==> src/rtl/nibble_packer_if.sv <==
// rtl/nibble_packer_if.sv - nibble input stream and packed-word output stream
interface nibble_packer_if #(
  parameter int NIBBLES = 4
);
  logic                   s_valid_i;
  logic                   s_ready_o;
  logic [3:0]             s_data_i;
  logic                   s_last_i;
  logic                   m_valid_o;
  logic                   m_ready_i;
  logic [4*NIBBLES-1:0]   m_data_o;
  logic [NIBBLES-1:0]     m_keep_o;
  logic                   m_last_o;

  modport slave (
    input  s_valid_i, s_data_i, s_last_i, m_ready_i,
    output s_ready_o, m_valid_o, m_data_o, m_keep_o, m_last_o
  );

  modport master (
    output s_valid_i, s_data_i, s_last_i, m_ready_i,
    input  s_ready_o, m_valid_o, m_data_o, m_keep_o, m_last_o
  );
endinterface

==> src/rtl/nibble_packer.sv <==
// rtl/nibble_packer.sv - packs NIBBLES 4-bit beats into one word, last flushes early
module nibble_packer #(
  parameter int NIBBLES = 4
) (
  input  logic             clk,
  input  logic             rstn,
  nibble_packer_if.slave   bus
);
  localparam int W  = 4 * NIBBLES;
  localparam int CW = $clog2(NIBBLES);

  logic [W-1:0]       acc, nxt_data, out_data;
  logic [NIBBLES-1:0] acc_keep, nxt_keep, out_keep;
  logic               acc_last, acc_full, out_last, out_valid;
  logic [CW-1:0]      cnt;
  logic               accept, closing, out_free;

  assign bus.s_ready_o = ~acc_full;
  assign bus.m_valid_o = out_valid;
  assign bus.m_data_o  = out_data;
  assign bus.m_keep_o  = out_keep;
  assign bus.m_last_o  = out_last;

  assign out_free = ~out_valid | bus.m_ready_i;
  assign accept   = bus.s_valid_i & ~acc_full;
  assign closing  = accept & ((cnt == CW'(NIBBLES - 1)) | bus.s_last_i);

  // Word as it looks with the current beat merged into slot cnt
  always_comb begin
    nxt_data = acc;
    nxt_keep = acc_keep;
    nxt_data[4*cnt +: 4] = bus.s_data_i;
    nxt_keep[cnt]        = 1'b1;
  end

  always_ff @(posedge clk or negedge rstn) begin
    if (!rstn) begin
      acc       <= '0;
      acc_keep  <= '0;
      acc_last  <= 1'b0;
      acc_full  <= 1'b0;
      cnt       <= '0;
      out_data  <= '0;
      out_keep  <= '0;
      out_last  <= 1'b0;
      out_valid <= 1'b0;
    end else begin
      if (closing && out_free) begin
        out_data  <= nxt_data;
        out_keep  <= nxt_keep;
        out_last  <= bus.s_last_i;
        out_valid <= 1'b1;
        acc       <= '0;
        acc_keep  <= '0;
        acc_last  <= 1'b0;
      end else if (acc_full && out_free) begin
        out_data  <= acc;
        out_keep  <= acc_keep;
        out_last  <= acc_last;
        out_valid <= 1'b1;
        acc       <= '0;
        acc_keep  <= '0;
        acc_last  <= 1'b0;
        acc_full  <= 1'b0;
      end else if (bus.m_ready_i) begin
        out_valid <= 1'b0;
      end

      // accept implies acc_full == 0, so these updates never collide with the drain above
      if (accept) begin
        if (closing) begin
          cnt <= '0;
          if (!out_free) begin
            acc      <= nxt_data;
            acc_keep <= nxt_keep;
            acc_last <= bus.s_last_i;
            acc_full <= 1'b1;
          end
        end else begin
          cnt      <= cnt + 1'b1;
          acc      <= nxt_data;
          acc_keep <= nxt_keep;
        end
      end
    end
  end
endmodule

==> src/flat_wrapper.sv <==
// flat-port wrapper written by rule: the top's interface ports become plain ports
module nibble_packer_flat 
#(
  parameter int NIBBLES = 4
)
  (clk, rstn, bus_s_valid_i, bus_s_data_i, bus_s_last_i, bus_m_ready_i, bus_s_ready_o, bus_m_valid_o, bus_m_data_o, bus_m_keep_o, bus_m_last_o);
  nibble_packer_if #(.NIBBLES(NIBBLES)) bus_i ();
  input  logic clk;
  input  logic rstn;
  input wire logic [$bits(bus_i.s_valid_i)-1:0] bus_s_valid_i;
  input wire logic [$bits(bus_i.s_data_i)-1:0] bus_s_data_i;
  input wire logic [$bits(bus_i.s_last_i)-1:0] bus_s_last_i;
  input wire logic [$bits(bus_i.m_ready_i)-1:0] bus_m_ready_i;
  output wire logic [$bits(bus_i.s_ready_o)-1:0] bus_s_ready_o;
  output wire logic [$bits(bus_i.m_valid_o)-1:0] bus_m_valid_o;
  output wire logic [$bits(bus_i.m_data_o)-1:0] bus_m_data_o;
  output wire logic [$bits(bus_i.m_keep_o)-1:0] bus_m_keep_o;
  output wire logic [$bits(bus_i.m_last_o)-1:0] bus_m_last_o;
  assign bus_i.s_valid_i = bus_s_valid_i;
  assign bus_i.s_data_i = bus_s_data_i;
  assign bus_i.s_last_i = bus_s_last_i;
  assign bus_i.m_ready_i = bus_m_ready_i;
  assign bus_s_ready_o = bus_i.s_ready_o;
  assign bus_m_valid_o = bus_i.m_valid_o;
  assign bus_m_data_o = bus_i.m_data_o;
  assign bus_m_keep_o = bus_i.m_keep_o;
  assign bus_m_last_o = bus_i.m_last_o;
  nibble_packer #(.NIBBLES(NIBBLES)) u_core (.clk(clk), .rstn(rstn), .bus(bus_i));
endmodule
==> config.mk <==
export PLATFORM = asap7
export DESIGN_NAME = nibble_packer_flat
export DESIGN_NICKNAME = d
export VERILOG_FILES = /design/src/rtl/nibble_packer_if.sv /design/src/rtl/nibble_packer.sv /design/src/flat_wrapper.sv
export SDC_FILE = /design/constraint.sdc
export NUM_CORES = 1
export LEC_CHECK = 0
export BUFFER_PORTS_ARGS = -buffer_cell BUFx2_ASAP7_75t_R
export CORE_ASPECT_RATIO = 1.5
export CORE_MARGIN = 2
export CORE_UTILIZATION = 50
export CORNER = BC
export CTS_CLUSTER_SIZE = 12
export DETAILED_ROUTE_END_ITERATION = 10
export PLACE_DENSITY = 0.7
export SLEW_MARGIN = 20
export SYNTH_ARGS = -nofsm -noshare
export SYNTH_HDL_FRONTEND = slang
export SYNTH_SLANG_ARGS = --single-unit
==> constraint.sdc <==
# times in ps, capacitances in fF
create_clock -name clk -period 380 [get_ports clk]
set_input_delay 76 -clock clk [delete_from_list [all_inputs] [get_ports clk]]
set_output_delay 76 -clock clk [all_outputs]
set_load 10 [all_outputs]
Word level (Yosys, flattened, before mapping)
Index checks and enable logic that the tools add are counted.
{"block": "totals", "word_cells": 61, "regBits": 46}
{"block": "classes", "shifts": 2, "addsub": 2, "bitwise_logic": 7, "n_lt_le_gt_ge": 2, "muxes": 33, "reduce_logical": 5, "eq_ne": 1}
{"cell": "two-way mux 16 bit", "n": 7}
{"cell": "negator 4 -> 34 bit", "n": 1}
{"cell": "variable shift 4 x 34 -> 16 bit, first input constant", "n": 1}
{"cell": "variable part select 4 x 34 -> 16 bit", "n": 1}
{"cell": "two-way mux 4 bit", "n": 7}
{"cell": "bitwise mux 16 bit", "n": 1}
{"cell": "two-way mux 1 bit", "n": 16}
{"cell": "OR 4 bit", "n": 1}
{"cell": "logical AND 1 bit", "n": 3}
{"cell": "< comparator 2 x 3 -> 1 bit, second input constant", "n": 1}
{"cell": "nonzero test 3 bit", "n": 1}
{"cell": "adder 2 x 1 -> 2 bit, second input constant", "n": 1}
{"cell": "AND 1 bit", "n": 2}
{"cell": "demux 1 bit (select 2 bit)", "n": 1}
{"cell": "equality test 2 bit, second input constant", "n": 1}
{"cell": ">= comparator 2 x 1 -> 1 bit, second input constant", "n": 1}
{"cell": "two-way mux 2 bit", "n": 1}
{"cell": "inverter 1 bit", "n": 2}
{"cell": "OR 1 bit", "n": 2}
{"cell": "nonzero test 2 bit", "n": 1}

Depth between registers and ports, before layout
Gate-level depths: netlist (run 1).
{"block": "depth", "word_depth": 8, "depth_mapped": 7}

Worst setup path after synthesis (run 1)
OpenSTA, ideal clock, no wires.
{"block": "synth_path", "kind": "register -> register", "from": "register u_core.acc_full", "to": "register u_core.acc[14]", "path_buffers": 3, "required_time_ps": 364.4, "arrival_ps": 210.4, "setup_slack_ps": 154.0, "setup_time_ps": 15.6, "path_stages_with_launch": 7, "cell_sequence": "DFFASRHQNx1 > BUFx3 > OR3x4 > OA21x2 > BUFx3 > BUFx2 > OAI22x1"}
{"block": "synth_via", "elab_chain_len": 8, "elab_cells_between_ends": 10, "classes_between": "5 x mux; 3 x bitwise; 2 x reduce/logical"}
{"element": "from (decl)", "line": "nibble_packer.sv:14", "text": "logic acc_last, acc_full, out_last, out_valid;"}
{"element": "from (signal assigned)", "line": "nibble_packer.sv:41", "text": "acc_full <= 1'b0;"}
{"element": "from (signal assigned)", "line": "nibble_packer.sv:64", "text": "acc_full <= 1'b0;"}
{"element": "from (signal assigned)", "line": "nibble_packer.sv:77", "text": "acc_full <= 1'b1;"}
{"element": "inverter 1 bit", "line": "nibble_packer.sv:25", "text": "assign accept = bus.s_valid_i & ~acc_full;"}
{"element": "AND 1 bit", "line": "nibble_packer.sv:25"}
{"element": "AND 1 bit", "line": "nibble_packer.sv:26", "text": "assign closing = accept & ((cnt == CW'(NIBBLES - 1)) | bus.s_last_i);"}
{"element": "logical AND 1 bit", "line": "nibble_packer.sv:48", "text": "if (closing && out_free) begin"}
{"element": "two-way mux 16 bit", "line": "nibble_packer.sv:48"}
{"element": "two-way mux 16 bit", "line": "nibble_packer.sv:73", "text": "if (!out_free) begin"}
{"element": "two-way mux 16 bit", "line": "nibble_packer.sv:71", "text": "if (closing) begin"}
{"element": "two-way mux 16 bit *", "line": "nibble_packer.sv:70", "text": "if (accept) begin"}
{"element": "to (signal assigned)", "line": "nibble_packer.sv:74", "text": "acc <= nxt_data;"}
{"element": "to (signal assigned)", "line": "nibble_packer.sv:81", "text": "acc <= nxt_data;"}
{"element": "to (decl)", "line": "nibble_packer.sv:12", "text": "logic [W-1:0] acc, nxt_data, out_data;"}
Mark *: on every way between the ends. The rest lies on a longest branch, timed or not.
A chain may end at the register's enable or synchronous reset.

Worst setup path in the final report (run 1)
{"block": "layout_path", "from": "register u_core.cnt[0]", "to": "register u_core.out_data[12], in the netlist u_core.bus.m_data_o[12]"}
{"block": "layout_via", "elab_chain_len": 5, "elab_cells_between_ends": 10, "classes_between": "1 x add/sub; 1 x eq/ne; 2 x shift; 2 x mux; 2 x bitwise; 2 x reduce/logical"}
{"element": "from (decl)", "line": "nibble_packer.sv:15", "text": "logic [CW-1:0] cnt;"}
{"element": "from (signal assigned)", "line": "nibble_packer.sv:80", "text": "cnt <= cnt + 1'b1;"}
{"element": "parallel branches: the longest is 5 deep, another holds negator 4 -> 34 bit"}
{"element": "to (signal assigned)", "line": "nibble_packer.sv:49", "text": "out_data <= nxt_data;"}
{"element": "to (decl)", "line": "nibble_packer.sv:12"}
Parallel ways; which one is timed is not known.

==> results.json, run 1 <==
{
  "design.core.area_um2": 68.5,
  "cp.required_ps": 410,
  "hpwlAfterDp_um": 499,
  "cpLargestDelayFamily": "compound AO/OA/AOI/OAI gates",
  "synth_area_leader_cell": "DFFASRHQNx1",
  "io_pins": 32,
  "arrival_ps": 292,
  "setup_violations": 0,
  "tritoncts": "built",
  "regArea_um2": 17.4,
  "cts_root_buf": "BUFx2",
  "vias_per_cell": 6.58,
  "drive_gt1_share_pct": 22.9,
  "cts.clk_slew.worst_paths_ps": 30,
  "grt_max_degree": 47,
  "postCtsHoldBufs": 0,
  "worstPathCellList": "OR2x2 -> AO21x1 -> AO21x1 -> AO221x2",
  "insertedDiodeCount": 0,
  "layout.nets": 309,
  "synth_flop_cell": "DFFASRHQNx1",
  "cpPeakStageDelay_ps": 75,
  "endpoint": "u_core.bus.m_data_o[12]",
  "wire_per_inst_um": 1.86,
  "initial_utilization_pct": 52.5,
  "async_flop_share_pct": 100,
  "outcome": "finished, final reports clean",
  "cp_max_fo": 22,
  "syn_to_final_growth_pct": 14.4,
  "cellPowerDensity_mw_per_mm2": 19900,
  "vdd_ir_drop_max_uv": 3560,
  "clock_latency_ps": 42,
  "clkSinkCount": 46,
  "tns_ps": 0,
  "h-tree-depth": 2,
  "grt_overflow_total": 0,
  "hold_class": "register to register",
  "period_needed_ps": 262,
  "startpoint_type": "register",
  "synth_area_um2": 35.9,
  "numCtsBuffers": 5,
  "syn_avg_cell_area_um2": 0.152,
  "drc": 0,
  "rsz0062_at_grt": "false",
  "fillers": 395,
  "cp_common_cell": "AO21x1",
  "num_rows": 37,
  "max_freq_mhz": 3810,
  "synth_area_leaders": "DFFASRHQNx1, OAI22x1, INVx1, AO221x1, OA211x2",
  "drt-total-wl_um": 697,
  "ys_seq_area_share_pct": 48.5,
  "yosys_warnings": 1,
  "drv_cap": 0,
  "leakagePower_uw": 0.0160,
  "track_usage_pct": 5.52,
  "first_pass_iters": 4,
  "die_x_um": 10.9,
  "syn-instance-count": 236,
  "die-height_um": 14.4,
  "slew-limit-headroom_pct": 54.6,
  "multi_input_area_um2": 14.6,
  "r2r_start": "u_core.cnt[0]",
  "period_share_pct": 69.0,
  "critPathKind": "register to register",
  "final_cell_mix": "DFFASRHQNx1, TIEHIx1, INVx1",
  "drt_iter0_markers": 92,
  "cts_setup_buffers": 0,
  "via_count": 2466,
  "cp-startpoint": "u_core.cnt[0]",
  "dp_cells": 367,
  "ff2ff_setup_slack_ps": 118,
  "tightest_slew_ps": 145,
  "grt_pass1_vias": 2228,
  "portBuffers": 31,
  "final_cells": 375,
  "synth_top_cell_area_share_pct": 48.5,
  "worst_r2r_endpoint": "u_core.bus.m_data_o[12]",
  "ys_ff_latch": 46,
  "place_congestion": 0.547,
  "ys_types": 28,
  "grt_pass1_wl_um": 1140,
  "finalClockSkew_ps": 4.40,
  "cp_num_buf_inv": 0,
  "cts_resized": 0,
  "drv_slew": 0,
  "crit_cells": 4,
  "die_area_um2": 157,
  "r2r_cells": 4,
  "crit_slowest_cell": "DFFASRHQNx1",
  "hold_violations": 0,
  "endpoint_kind": "register",
  "ant_nets": 0,
  "cts_buffer_depth": 2
}
## cells by family (layout without fill, tap and decap cells)
logic type	after synthesis	count (layout)	share of synthesized area (%)
buffers and inverters	63	83	10.7
DFF	46	46	48.5
and+or+nand+nor	31	31	7.67
other	1	46	0.122
AOI/OAI and AO/OA	95	95	33.0
## sequential cells by signal, indices dropped and copies added, names as in the netlist
| name | cells |
|---|---|
| u_core.bus.m_data_o | 16 |
| u_core.cnt | 2 |
| u_core.bus.m_keep_o | 4 |
| u_core.bus.m_last_o | 1 |
| u_core.bus.m_valid_o | 1 |
| u_core.acc_last | 1 |
| u_core.acc | 16 |
| u_core.acc_keep | 4 |
| u_core.acc_full | 1 |
## metal layers
layer  track usage, %  wire length, um  vias to the layer above
M6                  0                0                        0
M3               11.9              368                      149
M1                  -                -                      904
M2               11.4              249                     1395
M5               1.69               17                        0
M4               1.78               61                       18
M7                  0                0                        -
## worst min path at each step
stage | from | end | cells past startpoint
2_1_floorplan | u_core.bus.m_keep_o[0] | u_core.bus.m_keep_o[0] | 1
3_3_place_gp | u_core.bus.m_keep_o[1] | u_core.bus.m_keep_o[1] | 1
3_5_place_dp | u_core.bus.m_keep_o[1] | u_core.bus.m_keep_o[1] | 1
4_1_cts | u_core.bus.m_keep_o[1] | u_core.bus.m_keep_o[1] | 1
5_1_grt | u_core.bus.m_keep_o[1] | u_core.bus.m_keep_o[1] | 1
6_report | u_core.bus.m_keep_o[1] | u_core.bus.m_keep_o[1] | 1
## layout make-up
cell class              instances  share of cell area, %
tie cells                      46                   4.90
clock buffers                   6                   1.31
flip-flops and latches         46                   42.4
multi-input cells             126                   35.6
well taps                      74                   5.25
inverters                      44                   4.68
clock inverters                 2                  0.355
repair buffers                 31                   5.50
## synth_stat cells, types with 6 or more instances
cell type    number
NAND2x1          12
AND3x1            6
AO221x1          12
DFFASRHQNx1      46
INVx1            44
OAI22x1          17
AO21x1           16
OA211x2          15
BUFx2            11
OAI21x1          15
## stage by stage
step | hold slack [ps] | util, % | setup WS (ps) | area, um2 | total power (uW)
2_1_floorplan | 37.2 | - | 154 | 37.9 | 667
3_3_place_gp | 38.4 | 59.0 | 114 | 40.4 | 729
3_5_place_dp | 38.6 | 59.0 | 113 | 40.4 | 733
4_1_cts | 38.2 | 60.0 | 118 | 41.1 | 824
5_1_grt | 39.0 | 60.0 | 110 | 41.1 | 849
6_report | 37.9 | 60.0 | 118 | 41.1 | 819
## where the power goes
part / internal (uW) / switching, uW / total [uW]
Combinational: 133 / 281 / 414
Sequential: 256 / 54.9 / 311
Clock: 32.8 / 61.2 / 94.1
Note: power is estimated with default switching activity, not from simulation.
==> run 2: changes to the inputs <==
clock period = 260 ps   (was 380 ps; I/O delays follow)
==> run 2 against run 1 <==
  * Core utilization grew 0.83 points
  * Register-to-register slack lost 79 ps
  * Global-route usage shrank 0.095 points
  * Largest cell class unchanged
  * Clock power grew 80%
  * Sequential power grew 46%
  * Sequential share of layout area shrank 0.58 points
  * Clock-buffer cell count grew 1
  * Cell area grew 1.4%
  * Worst hold slack lost 6.9 ps
  * Power grew 50%
==> results.json, run 2 (same netlist as run 1, synthesis figures left out) <==
{
  "outcome": "finished, final reports clean",
  "tightest_slew_ps": 151,
  "wire_per_inst_um": 1.81,
  "ff2ff_setup_slack_ps": 39,
  "cellPowerDensity_mw_per_mm2": 29600,
  "pwr-share-comb_pct": 49.4,
  "period_needed_ps": 221,
  "power.switching_fraction_pct": 46.9,
  "drive_gt1_share_pct": 23.9,
  "wl_m3_um": 355,
  "place_congestion": 0.532,
  "clkSinkCount": 46,
  "insertedDiodeCount": 0,
  "numCtsBuffers": 5,
  "drv_cap": 0,
  "cp_common_cell": "AO21x1",
  "vias_per_cell": 6.61,
  "finalClockSkew_ps": 4.58,
  "drt_iter0_markers": 26,
  "drv_slew": 0,
  "pre_cts_ws_ps": 43.3,
  "track_usage_pct": 5.42,
  "grt_overflow_total": 0,
  "cp_num_buf_inv": 1,
  "final_cells": 379,
  "tns_ps": 0,
  "final_cell_mix": "DFFASRHQNx1, TIEHIx1, INVx1",
  "cp.required_ps": 288,
  "worst_slack_ps": 38.8,
  "max_freq_mhz": 4520,
  "postCtsHoldBufs": 0,
  "dp_cells": 371,
  "p_int_uw": 654,
  "hold_violations": 0,
  "worst_r2r_endpoint": "u_core.bus.m_data_o[3]",
  "r2r_start": "u_core.cnt[0]",
  "grt_pass1_vias": 2200,
  "cp_max_fo": 12,
  "portBuffers": 31,
  "first_pass_iters": 2,
  "cts_buffer_depth": 2,
  "via_count": 2504,
  "cp-startpoint": "u_core.cnt[0]",
  "clock_latency_ps": 42,
  "finalPower_uw": 1230,
  "final_core_util_pct": 60.8,
  "m4_length_um": 54,
  "design.core.area_um2": 68.5,
  "cpLargestDelayFamily": "flip-flops",
  "critPathKind": "register to register",
  "endpoint_kind": "register",
  "hold_class": "primary input to register",
  "arrival_ps": 250,
  "period_share_pct": 85.1,
  "setup_violations": 0,
  "min_from": "bus_s_data_i[2]",
  "power.switching_uw": 578,
  "drc": 0,
  "grt_pass1_wl_um": 1130,
  "die_area_um2": 157,
  "layout.nets": 313,
  "leakagePower_uw": 0.0166,
  "crit_slowest_cell": "DFFASRHQNx1",
  "startpoint_type": "register",
  "cts_root_buf": "BUFx2",
  "h-tree-depth": 2,
  "hold_path_end": "u_core.acc[6]",
  "regArea_um2": 17.4,
  "die-height_um": 14.4,
  "io_pins": 32,
  "initial_utilization_pct": 52.5,
  "r2r_cells": 5,
  "die_x_um": 10.9,
  "fillers": 401,
  "slew-limit-headroom_pct": 52.8,
  "cts_resized": 0,
  "wl_m2_um": 257,
  "ant_nets": 0,
  "clockPowerShare_pct": 13.7,
  "num_rows": 37,
  "syn_to_final_growth_pct": 15.9,
  "rsz0062_at_grt": "false",
  "power_frac_seq_pct": 36.8,
  "hold_depth": 3,
  "cpPeakStageDelay_ps": 74,
  "hpwlAfterDp_um": 490,
  "cts.clk_slew.worst_paths_ps": 32,
  "cts_setup_buffers": 0,
  "vdd_ir_drop_max_uv": 4840,
  "multi_input_area_um2": 14.6,
  "grt_max_degree": 47,
  "worstPathCellList": "OR2x2 -> AO21x1 -> AO21x1 -> BUFx3 -> AO221x1",
  "tritoncts": "built",
  "drt-total-wl_um": 685
}
run 2: cell count changes in the layout (fill, tap and decap cells not counted), sizes merged:
cell,change
INV,-1
BUF,+5
run 2: worst reg2reg max path, stage by stage, from the launching register on:
cell and delay [ps]:
DFFASRHQNx1 74, OR2x2 41, AO21x1 25, AO21x1 18
BUFx3 22, AO221x1 27
run 2: worst max-delay path by stage:
stage | to | slack, ps | cells after the start
5_1_grt | u_core.bus.m_data_o[15] | 32 | 5
6_report | u_core.bus.m_data_o[3] | 39 | 5
2_1_floorplan | u_core.acc[14] | 34 | 6
3_5_place_dp | u_core.bus.m_data_o[12] | 43 | 6
4_1_cts | u_core.bus.m_data_o[2] | 41 | 5
3_3_place_gp | u_core.bus.m_data_o[12] | 45 | 6
run 2: layout make-up:
type                       count  area share, %
clock buffer                   7           1.99
clock inverter                 1          0.175
timing repair buffer          35           6.26
sequential                    46           41.8
inverter                      44           4.62
tap                           74           5.18
tie                           46           4.83
multi-input combinational    126           35.1
run 2: routing by layer:
metal | up-vias | share of wire, % | track usage [%]
M1 | 912 | - | -
M2 | 1459 | 38 | 11.5
M3 | 114 | 52 | 11.4
M4 | 19 | 7.9 | 1.96
M5 | 0 | 2.5 | 1.40
M6 | 0 | 0 | 0
M7 | - | 0 | 0
run 2: power by group through the flow:
stage / clock network, uW / registers (uW) / logic [uW]
after global placement: 0 / 461 / 610
after floorplan: 0 / 446 / 529
after detailed placement: 0 / 463 / 613
after CTS: 171 / 454 / 614
final: 169 / 454 / 609
after global routing: 180 / 460 / 637
run 2: metrics by stage:
step                area, um2  hold WS [ps]
floorplan                37.9          35.1
global placement         40.8          38.3
detailed placement       40.8          38.5
CTS                      41.7          30.5
global route             41.7          29.4
finish                   41.7          31.0
